<file path="src/rtl/router_pkg.sv">
// Shared router types, flit field layout and the XY routing / one-hot helpers.
`ifndef FLIT_DATA_WIDTH
`define FLIT_DATA_WIDTH 32
`endif

package router_pkg;

    typedef enum logic [1:0] {
        BODY      = 2'b00,
        HEAD      = 2'b01,
        TAIL      = 2'b10,
        HEAD_TAIL = 2'b11
    } flit_type_e;

    typedef enum logic [1:0] {
        IDLE,
        ROUTING,
        VC_ALLOC,
        ACTIVE
    } vc_state_e;

    localparam int FLIT_TYPE_LSB = 0;
    localparam int FLIT_TYPE_W   = 2;

    localparam int unsigned PORT_N   = 0;
    localparam int unsigned PORT_S   = 1;
    localparam int unsigned PORT_W   = 2;
    localparam int unsigned PORT_E   = 3;
    localparam int unsigned PORT_L   = 4;
    localparam int          PORT_CNT = 5;

    function automatic logic [PORT_CNT-1:0] index_2_one_hot(input int unsigned idx);
        return PORT_CNT'(1) << idx;
    endfunction

    // X is resolved before Y; row index grows towards the S port.
    function automatic logic [PORT_CNT-1:0] route_compute(input int unsigned cur_id,
                                                          input int unsigned dst_id,
                                                          input int unsigned per_row);
        int unsigned cx, cy, dx, dy, port;
        cx = cur_id % per_row;
        cy = cur_id / per_row;
        dx = dst_id % per_row;
        dy = dst_id / per_row;
        if (dx > cx)      port = PORT_E;
        else if (dx < cx) port = PORT_W;
        else if (dy < cy) port = PORT_N;
        else if (dy > cy) port = PORT_S;
        else              port = PORT_L;
        return index_2_one_hot(port);
    endfunction

    function automatic logic is_head(input flit_type_e t);
        return (t == HEAD) || (t == HEAD_TAIL);
    endfunction

    function automatic logic is_tail(input flit_type_e t);
        return (t == TAIL) || (t == HEAD_TAIL);
    endfunction

endpackage

</file>
<file path="src/rtl/vc_fifo.sv">
// Single-VC flit FIFO; any depth >= 2, pointers wrap explicitly at DEPTH-1.
module vc_fifo #(
    parameter int FLIT_W = 32,
    parameter int DEPTH  = 4
) (
    input  logic                       clk,
    input  logic                       reset,
    input  logic                       push,
    input  logic                       pop,
    input  logic [FLIT_W-1:0]          din,
    output logic                       full,
    output logic                       empty,
    output logic [$clog2(DEPTH+1)-1:0] count,
    output logic [FLIT_W-1:0]          front
);
    localparam int PTR_W = $clog2(DEPTH);
    localparam int CNT_W = $clog2(DEPTH + 1);

    logic [FLIT_W-1:0] mem [DEPTH];
    logic [PTR_W-1:0]  rd_ptr, wr_ptr;
    logic              do_push, do_pop;

    function automatic logic [PTR_W-1:0] ptr_next(input logic [PTR_W-1:0] p);
        return (p == PTR_W'(DEPTH - 1)) ? '0 : p + PTR_W'(1);
    endfunction

    assign full    = (count == CNT_W'(DEPTH));
    assign empty   = (count == '0);
    assign front   = mem[rd_ptr];
    assign do_pop  = pop && !empty;
    // A full FIFO still accepts a write when the same cycle frees a slot.
    assign do_push = push && (!full || do_pop);

    always_ff @(posedge clk) begin
        if (do_push) mem[wr_ptr] <= din;
    end

    always_ff @(posedge clk or negedge reset) begin
        if (!reset) begin
            rd_ptr <= '0;
            wr_ptr <= '0;
            count  <= '0;
        end else begin
            if (do_push) wr_ptr <= ptr_next(wr_ptr);
            if (do_pop)  rd_ptr <= ptr_next(rd_ptr);
            case ({do_push, do_pop})
                2'b10:   count <= count + CNT_W'(1);
                2'b01:   count <= count - CNT_W'(1);
                default: count <= count;
            endcase
        end
    end

endmodule

</file>
<file path="src/rtl/vc_input_unit.sv">
// Router input port: per-VC FIFOs, packet FSMs, route compute and VA/SA handshakes.
// Each switched flit is registered to the crossbar and returns one upstream credit.
module vc_input_unit
    import router_pkg::*;
#(
    parameter int NUM_PORTS      = 5,
    parameter int NUM_VC         = 4,
    parameter int VC_DEPTH       = 4,
    parameter int FLIT_W         = `FLIT_DATA_WIDTH,
    parameter int NUM_ROUTERS    = 16,
    parameter int ROUTER_PER_ROW = 4,
    parameter int ROUTER_ID      = 0,
    parameter int VC_BITS        = $clog2(NUM_VC)
) (
    input  logic                        clk,
    input  logic                        reset,
    input  logic [FLIT_W-1:0]           in_flit,
    input  logic                        in_valid,
    input  logic [VC_BITS-1:0]          in_vc,
    output logic [NUM_VC-1:0]           va_req,
    output logic [NUM_PORTS*NUM_VC-1:0] va_dst_port,
    input  logic [NUM_VC-1:0]           va_grant,
    input  logic [VC_BITS*NUM_VC-1:0]   va_out_vc,
    input  logic [NUM_VC-1:0]           ds_credit_ok,
    output logic [NUM_VC-1:0]           sa_req,
    input  logic [NUM_VC-1:0]           sa_grant,
    output logic [FLIT_W-1:0]           st_flit,
    output logic                        st_valid,
    output logic [NUM_PORTS-1:0]        st_dst_port,
    output logic [VC_BITS-1:0]          st_out_vc,
    output logic                        credit_valid,
    output logic [VC_BITS-1:0]          credit_vc,
    output logic                        err_overflow,
    output logic                        err_protocol
);
    localparam int RID_BITS = $clog2(NUM_ROUTERS);
    localparam int CNT_W    = $clog2(VC_DEPTH + 1);

    vc_state_e            state_q    [NUM_VC];
    vc_state_e            state_d    [NUM_VC];
    logic [NUM_PORTS-1:0] port_q     [NUM_VC];
    logic [VC_BITS-1:0]   out_vc_q   [NUM_VC];
    logic [FLIT_W-1:0]    fifo_front [NUM_VC];
    logic [CNT_W-1:0]     fifo_count [NUM_VC];
    logic [NUM_VC-1:0]    fifo_push, fifo_pop, fifo_full, fifo_empty, proto_drop;
    logic                 sa_sel_valid;
    logic [VC_BITS-1:0]   sa_sel;
    logic                 overflow;

    for (genvar g = 0; g < NUM_VC; g++) begin : g_vc
        vc_fifo #(.FLIT_W(FLIT_W), .DEPTH(VC_DEPTH)) u_fifo (
            .clk   (clk),
            .reset (reset),
            .push  (fifo_push[g]),
            .pop   (fifo_pop[g]),
            .din   (in_flit),
            .full  (fifo_full[g]),
            .empty (fifo_empty[g]),
            .count (fifo_count[g]),
            .front (fifo_front[g])
        );
    end

    always_comb begin
        fifo_push = '0;
        for (int unsigned v = 0; v < NUM_VC; v++) begin
            fifo_push[v] = in_valid && (in_vc == VC_BITS'(v));
        end
    end

    assign overflow = in_valid && fifo_full[in_vc] && !fifo_pop[in_vc];

    always_comb begin
        state_d      = state_q;
        fifo_pop     = '0;
        proto_drop   = '0;
        va_req       = '0;
        va_dst_port  = '0;
        sa_req       = '0;
        sa_sel_valid = 1'b0;
        sa_sel       = '0;
        for (int unsigned v = 0; v < NUM_VC; v++) begin
            case (state_q[v])
                IDLE: begin
                    if (!fifo_empty[v]) begin
                        if (is_head(flit_type_e'(fifo_front[v][FLIT_TYPE_LSB +: FLIT_TYPE_W]))) begin
                            state_d[v] = ROUTING;
                        end else begin
                            fifo_pop[v]   = 1'b1;
                            proto_drop[v] = 1'b1;
                        end
                    end
                end
                ROUTING:  state_d[v] = VC_ALLOC;
                VC_ALLOC: begin
                    va_req[v] = 1'b1;
                    va_dst_port[v*NUM_PORTS +: NUM_PORTS] = port_q[v];
                    if (va_grant[v]) state_d[v] = ACTIVE;
                end
                ACTIVE:   sa_req[v] = (fifo_count[v] != '0) && ds_credit_ok[v];
                default:  state_d[v] = IDLE;
            endcase
        end
        // Lowest requesting VC wins a multi-hot grant; one switch pop per cycle.
        for (int unsigned v = 0; v < NUM_VC; v++) begin
            if (!sa_sel_valid && sa_req[v] && sa_grant[v]) begin
                sa_sel_valid = 1'b1;
                sa_sel       = VC_BITS'(v);
            end
        end
        if (sa_sel_valid) begin
            fifo_pop[sa_sel] = 1'b1;
            if (is_tail(flit_type_e'(fifo_front[sa_sel][FLIT_TYPE_LSB +: FLIT_TYPE_W]))) begin
                state_d[sa_sel] = IDLE;
            end
        end
    end

    always_ff @(posedge clk or negedge reset) begin
        if (!reset) begin
            for (int unsigned v = 0; v < NUM_VC; v++) state_q[v] <= IDLE;
        end else begin
            state_q <= state_d;
        end
    end

    always_ff @(posedge clk or negedge reset) begin
        if (!reset) begin
            for (int unsigned v = 0; v < NUM_VC; v++) begin
                port_q[v]   <= '0;
                out_vc_q[v] <= '0;
            end
            st_flit      <= '0;
            st_valid     <= 1'b0;
            st_dst_port  <= '0;
            st_out_vc    <= '0;
            credit_valid <= 1'b0;
            credit_vc    <= '0;
            err_overflow <= 1'b0;
            err_protocol <= 1'b0;
        end else begin
            for (int unsigned v = 0; v < NUM_VC; v++) begin
                if (state_q[v] == ROUTING) begin
                    port_q[v] <= NUM_PORTS'(route_compute(ROUTER_ID,
                                     32'(fifo_front[v][FLIT_W-1 -: RID_BITS]), ROUTER_PER_ROW));
                end
                if (state_q[v] == VC_ALLOC && va_grant[v]) begin
                    out_vc_q[v] <= va_out_vc[v*VC_BITS +: VC_BITS];
                end
            end
            st_valid     <= sa_sel_valid;
            credit_valid <= sa_sel_valid;
            if (sa_sel_valid) begin
                st_flit     <= fifo_front[sa_sel];
                st_dst_port <= port_q[sa_sel];
                st_out_vc   <= out_vc_q[sa_sel];
                credit_vc   <= sa_sel;
            end
            if (overflow)    err_overflow <= 1'b1;
            if (|proto_drop) err_protocol <= 1'b1;
        end
    end

endmodule

</file>
<file path="config.mk">
export PLATFORM = asap7
export DESIGN_NAME = vc_input_unit
export DESIGN_NICKNAME = d
export VERILOG_FILES = /design/src/rtl/router_pkg.sv /design/src/rtl/vc_fifo.sv /design/src/rtl/vc_input_unit.sv
export SDC_FILE = /design/constraint.sdc
export NUM_CORES = 1
export LEC_CHECK = 0
export ABC_CLOCK_PERIOD_IN_PS = 1239
export BUFFER_PORTS_ARGS = -buffer_cell BUFx4_ASAP7_75t_R
export CORE_AREA = 1.2 1.2 33 33.2
export CORNER = TC
export DETAILED_ROUTE_END_ITERATION = 12
export DIE_AREA = 0 0 34.2 34.4
export PLACE_DENSITY = 0.73
export REMOVE_ABC_BUFFERS = 1
export SETUP_SLACK_MARGIN = 15.0
export SLEW_MARGIN = 20
export SYNTH_ARGS = -nofsm -noshare
export SYNTH_HDL_FRONTEND = slang
export SYNTH_HIERARCHICAL = 1
export SYNTH_MINIMUM_KEEP_SIZE = 0
export SYNTH_SLANG_ARGS = --single-unit
export TNS_END_PERCENT = 50
</file>
<file path="constraint.sdc">
# times in ps, capacitances in fF
create_clock -name clk -period 1239 [get_ports clk]
set_input_delay 61.95 -clock clk [delete_from_list [all_inputs] [get_ports clk]]
set_output_delay 61.95 -clock clk [all_outputs]
set_load 1 [all_outputs]
</file>
# Yosys cells after proc, flatten, opt, wreduce, memory -nomap -nowiden
# Memory sizes are Yosys's and may differ from the RTL's.
# Cells that the tools add are included.
classes:
  add_sub_neg: 16
  multipliers: 0
  n_div: 0
  order_cmp: 13
  eq_ne: 45
  n_shift: 4
  mux: 99
  bitwise_logic: 4
  reduce_logical: 70
ops:
  columns: ["operator", "n"]
  rows:
  - ["32-bit 2-to-1 mux", 6]
  - ["1-bit by 32-bit << shifter with 5-bit output (first input constant)", 4]
  - ["32-bit binary-select mux with 2-bit select", 1]
  - ["2-bit equality test (second input constant)", 28]
  - ["2-bit 2-to-1 mux", 25]
  - ["1-bit 2-to-1 mux", 36]
  - ["1-bit logical AND", 31]
  - ["5-bit 2-to-1 mux", 6]
  - ["2-bit by 1-bit equality test with 1-bit output (second input constant)", 13]
  - ["3-bit 2-to-1 mux", 8]
  - ["2-bit one-hot mux with 3 select lines", 4]
  - ["3-bit one-hot mux with 2 select lines", 4]
  - ["2-bit by 1-bit adder with 2-bit output (second input constant)", 8]
  - ["2-bit by 1-bit > comparator with 1-bit output (second input constant)", 8]
  - ["8-bit 2-to-1 mux", 2]
  - ["3-bit by 1-bit adder with 3-bit output (second input constant)", 4]
  - ["3-bit equality test (second input constant)", 4]
  - ["1-bit zero test", 12]
  - ["3-bit zero test", 4]
  - ["3-bit nonzero test", 4]
  - ["3-bit by 1-bit subtractor with 3-bit output (second input constant)", 4]
  - ["5-bit binary-select mux with 2-bit select", 1]
  - ["2-bit zero test", 5]
  - ["1-bit logical OR", 9]
  - ["other kinds (15)", 20]
word_totals:
  register_bits: 108
  latchBits: 0
  ram_bits: 512
  rom_bits: 0
  inputBits: 57
  output_inout_bits: 73
  word_cells: 286
  n_memories: 4
mem_list:
  columns: ["name", "depth", "width", "rd", "rd_clocked_by_memory_dff", "write_ports", "line_no", "rtl"]
  rows:
  - ["g_vc[0].u_fifo.mem", 4, 32, 1, 0, 1, "vc_fifo.sv:19", "logic [FLIT_W-1:0] mem [DEPTH];"]
  - ["g_vc[1].u_fifo.mem", 4, 32, 1, 0, 1, "vc_fifo.sv:19", null]
  - ["g_vc[2].u_fifo.mem", 4, 32, 1, 0, 1, "vc_fifo.sv:19", null]
  - ["g_vc[3].u_fifo.mem", 4, 32, 1, 0, 1, "vc_fifo.sv:19", null]

# Logic depth before layout (Yosys ltp)
# Gate-level depths: netlist (run 1).
logic_depth:
  depth_word: 28
  mapped_depth: 15
  depth_no_buf: 10

# Hierarchy
# Netlist (run 1), hierarchy kept.
modules_own_cells:
  columns: ["mod", "instances", "cells_per_inst", "area_each_um2", "seq_area_each_um2"]
  rows:
  - ["vc_fifo at g_vc[1].u_fifo ...", 2, 726, 95.455, 39.978]
  - ["vc_fifo at g_vc[0].u_fifo ...", 2, 725, 93.924, 39.978]
  - ["vc_input_unit", 1, 565, 71.544, 26.536]

# Least setup slack after synthesis (run 1)
# OpenSTA, ideal clock, no wires.
synth_timing:
  path_type: "register to register"
  start: "register g_vc[0].u_fifo.count[1]"
  end: "memory g_vc[1].u_fifo.mem[3][10]"
  setup_ps: 18.0
  arrival_ps: 445.8
  t_required_ps: 1221.0
  path_slack_ps: 775.2
  path_stages_with_launch: 14
  path_buffers: 4
  synth_period_minus_slack_ps: 463.8
  cell_sequence: "DFFASRHQNx1 -> INVx2 -> NOR3x1 -> OR5x1 -> NAND2x2 -> BUFx6f -> BUFx3 -> NAND2x1 -> INVx2 -> AND4x1 -> BUFx6f -> BUFx6f -> OR3x1 -> OA21x2"
synth_via:
  elab_chain_cells: 28
  elab_cells_between_ends: 32
  cone_classes: "2 x order compare; 13 x mux; 1 x bitwise; 16 x reduce/logical"
synth_lines:
  columns: ["element", "line_no", "rtl"]
  rows:
  - ["start: declaration", "vc_fifo.sv:13", "output logic [$clog2(DEPTH+1)-1:0] count,"]
  - ["start signal: assignment", "vc_fifo.sv:47", "2'b10: count <= count + CNT_W'(1);"]
  - ["start signal: assignment", "vc_fifo.sv:48", "2'b01: count <= count - CNT_W'(1);"]
  - ["start signal: assignment", "vc_fifo.sv:49", "default: count <= count;"]
  - ["3-bit nonzero test (*)", "vc_input_unit.sv:100", "ACTIVE: sa_req[v] = (fifo_count[v] != '0) && ds_credit_ok[v];"]
  - ["1-bit logical AND (*)", "vc_input_unit.sv:100", null]
  - ["1-bit 2-to-1 mux (*)", "vc_input_unit.sv:83", "case (state_q[v])"]
  - ["1-bit logical AND (*)", "vc_input_unit.sv:106", "if (!sa_sel_valid && sa_req[v] && sa_grant[v]) begin"]
  - ["1-bit 2-to-1 mux (*)", "vc_input_unit.sv:106", null]
  - ["1-bit zero test", "vc_input_unit.sv:106", null]
  - ["1-bit logical AND (2 in series)", "vc_input_unit.sv:106", null]
  - ["1-bit 2-to-1 mux", "vc_input_unit.sv:106", null]
  - ["[12 not listed]", null, null]
  - ["4-bit OR (no line)", null, null]
  - ["4-bit 2-to-1 mux (*)", "vc_input_unit.sv:111", "if (sa_sel_valid) begin"]
  - ["net fifo_pop[1]", "vc_input_unit.sv:45", "logic [NUM_VC-1:0] fifo_push, fifo_pop, fifo_full, fifo_empty, proto_drop;"]
  - ["1-bit logical AND (*)", "vc_fifo.sv:30", "assign do_pop = pop && !empty;"]
  - ["1-bit logical OR (*)", "vc_fifo.sv:32", "assign do_push = push && (!full || do_pop);"]
  - ["1-bit logical AND (*)", "vc_fifo.sv:32", null]
  - ["1-bit 2-to-1 mux (*)", "vc_fifo.sv:35", "if (do_push) mem[wr_ptr] <= din;"]
  - ["1-bit 2-to-1 mux (implied by the code) (*)", "vc_fifo.sv:35", null]
  - ["end: declaration", "vc_fifo.sv:19", null]
# Mark *: on every way through the listed nets, which the timed path passes. The rest lies on a longest branch.

==> results of run 1 <==
==> stage by stage <==
stage	area (sq um)	worst slack, ps	total power [W]	hold WS (ps)	instances
global route	468.2	454.0	0.003285	0.7974	3827
global placement	448.5	462.3	0.002743	63.73	3712
finish	468.2	473.5	0.003185	4.470	3827
floorplan	423.8	-42.12	0.002572	40.79	3259
detailed placement	448.5	453.8	0.002758	64.83	3712
CTS	465.2	450.5	0.003168	0.2943	3812
==> kinds of logic after synthesis <==
logic type / after synthesis
and+or+nand+nor: 744
AOI/OAI and AO/OA: 1409
buffers and inverters: 682
DFF: 610
xor gates and xnor gates: 16
other: 6
==> final cells by class <==
type | instances | area, sq um
sequential | 610 | 186.4
tie | 108 | 4.724
clock inverter | 9 | 1.021
tap | 293 | 8.544
inverter | 372 | 16.71
fill | 4967 | 534.9
timing repair buffer | 218 | 22.25
clock buffer | 48 | 12.55
multi-input combinational | 2169 | 215.9
==> state kept, by name, summed over array words and instances, names as in the netlist <==
register	flops
g_vc.u_fifo/mem	512
st_flit	32
g_vc.u_fifo/count	12
port_q	12
g_vc.u_fifo/rd_ptr	8
g_vc.u_fifo/wr_ptr	8
out_vc_q	8
state_q	8
st_dst_port	3
credit_vc	2
st_out_vc	2
credit_valid	1
err_overflow	1
err_protocol	1
==> worst register-to-register path, stage delays in order, from the launching register on <==
cell and delay (ps):
DFFASRHQNx1 55, BUFx3 75, BUFx3 97, BUFx16f 39, BUFx16f 31, NAND2x1 28, OA211x2 35, AO21x1 31
OR4x1 51, NAND2x1 37, INVx2 26, AND4x1 26, BUFx3 55, NOR2x2 106, OA21x2 53
==> how the worst max path moves through the flow <==
stage / endpoint / slack [ps] / depth (start not counted)
global route: g_vc[1].u_fifo/mem[3][14]$_DFFE_PP_ / 454 / 14
global placement: g_vc[3].u_fifo/mem[3][24]$_DFFE_PP_ / 462 / 10
floorplan: g_vc[2].u_fifo/mem[1][10]$_DFFE_PP_ / -42 / 9
finish: g_vc[1].u_fifo/mem[3][16]$_DFFE_PP_ / 473 / 14
detailed placement: g_vc[3].u_fifo/mem[3][13]$_DFFE_PP_ / 454 / 10
CTS: g_vc[3].u_fifo/mem[3][24]$_DFFE_PP_ / 451 / 10
==> power breakdown <==
group          internal, W  switching (W)
clock network     0.000216       0.000207
logic             0.000792       0.000647
registers          0.00112       0.000208
total              0.00212        0.00106
==> routing by layer <==
| metal | share of wire, % | vias up | GRT usage, % |
|---|---|---|---|
| M1 | - | 11760 | - |
| M2 | 39 | 17500 | 24.83 |
| M3 | 48 | 2047 | 20.21 |
| M4 | 11 | 133 | 1.662 |
| M5 | 1.8 | 0 | 1.158 |
| M6 | 0 | 0 | 0 |
| M7 | 0 | - | 0 |
==> cells in the final DEF, fill, tap and decap left out, types with 52 or more instances in the layout <==
master,n
DFFHQNx1,512
AO21x1,477
INVx1,352
AOI21x1,320
OA21x2,251
OR3x1,224
AO21x2,160
NOR2x1,155
NAND2x1,152
OA211x2,134
BUFx4,119
AND3x1,105
DFFASRHQNx1,98
TIEHIx1,98
BUFx2,52
==> timing repair <==
item,in CTS,in global routing
gates resized for setup,0,0
endpoints found under the hold margin,128,8
hold buffers,43,6
==> impl_metrics.env, run 1 <==
export IMPL_status="complete, but fails checks"
export IMPL_violations="max-slew violations"
export IMPL_numPortBuffers=119
export IMPL_row_count=117
export IMPL_root_buffer="BUFx8"
export IMPL_hold_path_class="primary input to register"
export IMPL_grt_pass1_wl_um=15160
export IMPL_p_per_area_mw_per_mm2=6803
export IMPL_crit_chain="BUFx3 > BUFx3 > BUFx16f > BUFx16f > NAND2x1 > OA211x2 > AO21x1 > OR4x1 > NAND2x1 > INVx2 > AND4x1 > BUFx3 > NOR2x2 > OA21x2"
export IMPL_yosysTopAreaCellShare_pct=33.16
export IMPL_gp_congestion=0.5713
export IMPL_post_drt_wl_per_cell_um=2.643
export IMPL_ys_ff_latch=610
export IMPL_drtIter0Drc=845
export IMPL_yosysMostFrequentCell="DFFHQNx1"
export IMPL_seq_area_frac_synth_pct=41.41
export IMPL_grt_use_total_pct=9.865
export IMPL_cts_tree="done"
export IMPL_syn2layout_area_growth_pct=3.970
export IMPL_power_leakage_nw=372.6
export IMPL_crit_top_cell="BUFx3"
export IMPL_post_route_util_pct=46.68
export IMPL_crit_buf_inv=6
export IMPL_layout_drive_gt1_share_pct=27.11
export IMPL_synth_comb_area_leader="compound AO/OA/AOI/OAI gates"
export IMPL_synthTopCellsByCount="512 x DFFHQNx1, 477 x AO21x1, 352 x INVx1, 320 x AOI21x1, 251 x OA21x2"
export IMPL_setup_viol=0
export IMPL_period_share_pct=61.78
export IMPL_antennaDiodeCount=0
export IMPL_finalSetupTns_ps=0
export IMPL_grt_max_degree=121
export IMPL_end_kind="register"
export IMPL_num_vias=31440
export IMPL_yosys_cell_types_count=48
export IMPL_yosysWarnings=36
export IMPL_rsz0062_at_grt="false"
export IMPL_syn_area_sq_um=450.3
export IMPL_r2r_start="g_vc[1].u_fifo/rd_ptr[0]$_DFFE_PN0P_"
export IMPL_crit_type="register to register"
export IMPL_rrSetupSlack_ps=473
export IMPL_crit_family="buffers and inverters"
export IMPL_reg2reg_depth=14
export IMPL_cp_arrival_ps=849
export IMPL_cts_buffers=31
export IMPL_synth_area_top_cells="DFFHQNx1 33%, AO21x1 9.3%, AOI21x1 8.3%, DFFASRHQNx1 8.2%, OA21x2 5.7%"
export IMPL_peakVddDrop_uv=2247
export IMPL_ios=130
export IMPL_wl_m4_um=1107
export IMPL_hold_viol=0
export IMPL_synth_compound_area_share_pct=32.51
export IMPL_yosys_most_used_dff="DFFHQNx1"
export IMPL_dr_pass1_iters=4
export IMPL_dp_hpwl_um=6313
export IMPL_startpoint="g_vc[1].u_fifo/rd_ptr[0]$_DFFE_PN0P_"
export IMPL_final_nets=3567
export IMPL_finClkSkew_ps=12.95
export IMPL_wl_m2_um=3924
export IMPL_worst_pin_slew_ps=351.7
export IMPL_detail_route_antenna_nets=0
export IMPL_htree_levels=1
export IMPL_hold_path_depth=2
export IMPL_reg2reg_to="g_vc[1].u_fifo/mem[3][16]$_DFFE_PP_"
export IMPL_design_die_area_sq_mm=0.001176
export IMPL_synth_xor_area_share_pct=0.5828
export IMPL_grt_overflow_total=0
export IMPL_synth_top_area_cell="DFFHQNx1"
export IMPL_die_y_um=34.40
export IMPL_synth_fa_ha_area_share_pct=0
export IMPL_synth_simple_area_share_pct=14.86
export IMPL_async_flop_share_pct=16.07
export IMPL_postSynthCellCount=3467
export IMPL_start_util_pct=44.89
export IMPL_crit_required_ps=1322
export IMPL_clk_pin_slew_ps=19
export IMPL_cap_violations=0
export IMPL_slew_violations=47
export IMPL_syn_area_per_cell_sq_um=0.1299
export IMPL_die_width_um=34.20
export IMPL_max_stage_delay_ps=95
export IMPL_clk_latency_ps=106
export IMPL_crit_fanout=66
export IMPL_core_sq_mm=0.001003
export IMPL_max_slew_margin_rel_pct=-9.915
export IMPL_drc=0
export IMPL_slowest_stage="NOR2x2"
export IMPL_fin_crit_ps=765.5
export IMPL_postCtsSetupRepairBufs=0
export IMPL_startpoint_type="register"
export IMPL_drt_total_wl_um=10120
export IMPL_hold_start="in_flit[17]"
export IMPL_wl_m3_um=4902
export IMPL_grt_pass1_vias=27040
export IMPL_max_freq_mhz=1306
export IMPL_vias_per_cell=8.214
export IMPL_holdPathEnd="g_vc[2].u_fifo/mem[0][17]$_DFFE_PP_"
export IMPL_cts_num_sinks=610
export IMPL_ctsLongestPathBuffers=3
Note: power is estimated with default switching activity, not from simulation.
==> run 2: changes to the inputs <==
--- a/config.mk
+++ b/config.mk
@@ -5,7 +5,7 @@
 export SDC_FILE = /design/constraint.sdc
 export NUM_CORES = 1
 export LEC_CHECK = 0
-export ABC_CLOCK_PERIOD_IN_PS = 1239
+export ABC_CLOCK_PERIOD_IN_PS = 780
 export BUFFER_PORTS_ARGS = -buffer_cell BUFx4_ASAP7_75t_R
 export CORE_AREA = 1.2 1.2 33 33.2
 export CORNER = TC
==> constraint.sdc (replaced) <==
# times in ps, capacitances in fF
create_clock -name clk -period 780 [get_ports clk]
set_input_delay 39 -clock clk [delete_from_list [all_inputs] [get_ports clk]]
set_output_delay 39 -clock clk [all_outputs]
set_load 1 [all_outputs]
==> run 2 against run 1 <==
Net effect:
- the flow now finishes without violations
- core utilization increased by 0.17 points
- clock power up 63%
- routed wire length hardly changed
- global-route usage barely moved
- maximum frequency up 17%
- worst setup slack lost 350 ps
- power up 59%
- clock-buffer cell count up 7
- critical path type unchanged
==> impl_metrics.env, run 2 (synthesis results as in run 1) <==
export IMPL_status="completed"
export IMPL_crit_buf_inv=4
export IMPL_start_util_pct=44.89
export IMPL_worst_pin_slew_ps=287.3
export IMPL_slew_violations=0
export IMPL_holdWs_ps=6.398
export IMPL_row_count=117
export IMPL_layout_drive_gt1_share_pct=27.48
export IMPL_hold_path_class="primary input to register"
export IMPL_pwr_share_clk_pct=13.6
export IMPL_largest_registers="g_vc.u_fifo/mem (512), st_flit (32)"
export IMPL_cts_num_sinks=610
export IMPL_post_route_util_pct=46.85
export IMPL_seq_power_share_pct=41.5
export IMPL_root_buffer="BUFx8"
export IMPL_peakVddDrop_uv=4035
export IMPL_grt_pass1_wl_um=15130
export IMPL_cp_arrival_ps=737
export IMPL_cts_tree="done"
export IMPL_total_power_w=0.005071
export IMPL_design_die_area_sq_mm=0.001176
export IMPL_cap_violations=0
export IMPL_die_y_um=34.40
export IMPL_grt_overflow_total=0
export IMPL_crit_chain="BUFx3 > INVx1 > OA211x2 > AO21x1 > OR4x1 > NAND2x1 > INVx2 > AND4x1 > BUFx3 > OR3x1 > OA21x2"
export IMPL_gp_congestion=0.5630
export IMPL_p_per_area_mw_per_mm2=10790
export IMPL_max_freq_mhz=1534
export IMPL_hold_start="in_flit[16]"
export IMPL_power_leakage_nw=374.7
export IMPL_placed_area_sq_um=449.1
export IMPL_grt_pass1_vias=26830
export IMPL_cts_buffers=34
export IMPL_core_sq_mm=0.001003
export IMPL_ios=130
export IMPL_layout_common_cells="512 x DFFHQNx1, 477 x AO21x1, 352 x INVx1"
export IMPL_p_comb_share_pct=44.9
export IMPL_antennaDiodeCount=0
export IMPL_slowest_stage="INVx1"
export IMPL_crit_family="buffers and inverters"
export IMPL_crit_top_cell="BUFx3"
export IMPL_p_sw_share_pct=33.14
export IMPL_final_nets=3586
export IMPL_holdPathEnd="g_vc[0].u_fifo/mem[0][16]$_DFFE_PP_"
export IMPL_hold_viol=0
export IMPL_detail_route_antenna_nets=0
export IMPL_startpoint_type="register"
export IMPL_clk_latency_ps=94
export IMPL_p_sw_w=0.001681
export IMPL_r2r_start="g_vc[3].u_fifo/rd_ptr[1]$_DFFE_PN0P_"
export IMPL_max_slew_margin_rel_pct=10.23
export IMPL_grt_use_total_pct=9.849
export IMPL_cts_resized_gates=0
export IMPL_stdcell_area_sq_um=469.9
export IMPL_final_common_cell="DFFHQNx1"
export IMPL_ctsLongestPathBuffers=3
export IMPL_numPortBuffers=119
export IMPL_period_share_pct=83.60
export IMPL_dr_pass1_iters=4
export IMPL_setup_viol=0
export IMPL_fin_crit_ps=652.1
export IMPL_intPower_w=0.003390
export IMPL_drtIter0Drc=732
export IMPL_post_drt_wl_per_cell_um=2.628
export IMPL_die_width_um=34.20
export IMPL_reg2reg_to="g_vc[3].u_fifo/mem[0][20]$_DFFE_PP_"
export IMPL_crit_required_ps=865
export IMPL_clk_pin_slew_ps=17
export IMPL_finClkSkew_ps=9.161
export IMPL_rsz0062_at_grt="false"
export IMPL_syn2layout_area_growth_pct=4.352
export IMPL_drt_total_wl_um=10110
export IMPL_rrSetupSlack_ps=128
export IMPL_postCtsSetupRepairBufs=0
export IMPL_dp_hpwl_um=6314
export IMPL_drc=0
export IMPL_grt_max_degree=117
export IMPL_crit_fanout=65
export IMPL_max_stage_delay_ps=103
export IMPL_crit_type="register to register"
export IMPL_num_vias=31560
export IMPL_vias_per_cell=8.208
export IMPL_largest_reg_flops=512
export IMPL_end_kind="register"
export IMPL_hold_path_depth=3
export IMPL_reg2reg_depth=11
export IMPL_finalSetupTns_ps=0
export IMPL_htree_levels=2
export IMPL_regMostFlops="g_vc.u_fifo/mem"
run 2: changes by cell type in the layout (fill, tap and decap cells not counted), moves of 2 or more:
cell	before	now
INVx6	2	0
INVx3	9	5
BUFx8	3	7
BUFx3	34	39
BUFx2	52	67
run 2: layout make-up:
cell class              count  area, sq um
repair buffers            234        23.33
multi-input cells        2169        215.9
fillers                  4899        533.1
clock inverters             4       0.6269
flip-flops and latches    610        186.4
inverters                 372        16.71
tie cells                 108        4.724
clock buffers              55        13.59
well taps                 293        8.544
run 2: what timing repair did:
action | CTS | global route
hold endpoints to repair | 384 | 17
setup endpoints to repair | 0 | 0
hold buffers | 57 | 2
run 2: how the worst max path moves through the flow:
stage	startpoint	end	slack, ps	cells past startpoint
floorplan	g_vc[2].u_fifo/rd_ptr[0]$_DFFE_PN0P_	g_vc[2].u_fifo/mem[1][10]$_DFFE_PP_	-501	9
global placement	g_vc[3].u_fifo/rd_ptr[1]$_DFFE_PN0P_	g_vc[3].u_fifo/mem[0][20]$_DFFE_PP_	162	11
detailed placement	g_vc[3].u_fifo/rd_ptr[1]$_DFFE_PN0P_	g_vc[3].u_fifo/mem[0][20]$_DFFE_PP_	156	11
CTS	g_vc[3].u_fifo/rd_ptr[1]$_DFFE_PN0P_	g_vc[3].u_fifo/mem[0][20]$_DFFE_PP_	148	11
global route	g_vc[3].u_fifo/rd_ptr[1]$_DFFE_PN0P_	g_vc[3].u_fifo/mem[0][21]$_DFFE_PP_	117	11
finish	g_vc[3].u_fifo/rd_ptr[1]$_DFFE_PN0P_	g_vc[3].u_fifo/mem[0][20]$_DFFE_PP_	128	11
run 2: stage by stage:
stage | cells | worst slack, ps
after detailed placement | 3718 | 156.1
after global placement | 3718 | 161.9
after floorplan | 3259 | -501.1
final | 3845 | 127.9
after CTS | 3834 | 148.0
after global routing | 3845 | 117.0
run 2: layer usage:
metal	GRT usage, %	wire length [um]
M5	1.292	171
M7	0	0
M3	19.70	4817
M6	0	3
M4	1.829	1132
M2	25.07	3981
run 2: tightest hold or removal path: stages:
cell and delay, ps:
BUFx2 15, BUFx4 33, AO21x1 27
run 2: power by group through the flow:
stage                     Sequential, W  Combinational (W)  Clock (W)
after floorplan                 0.00224            0.00185          0
after global placement          0.00213            0.00222          0
after detailed placement        0.00214            0.00224          0
after CTS                       0.00211            0.00225   0.000692
after global routing            0.00213            0.00238   0.000718
final                           0.00210            0.00228   0.000691
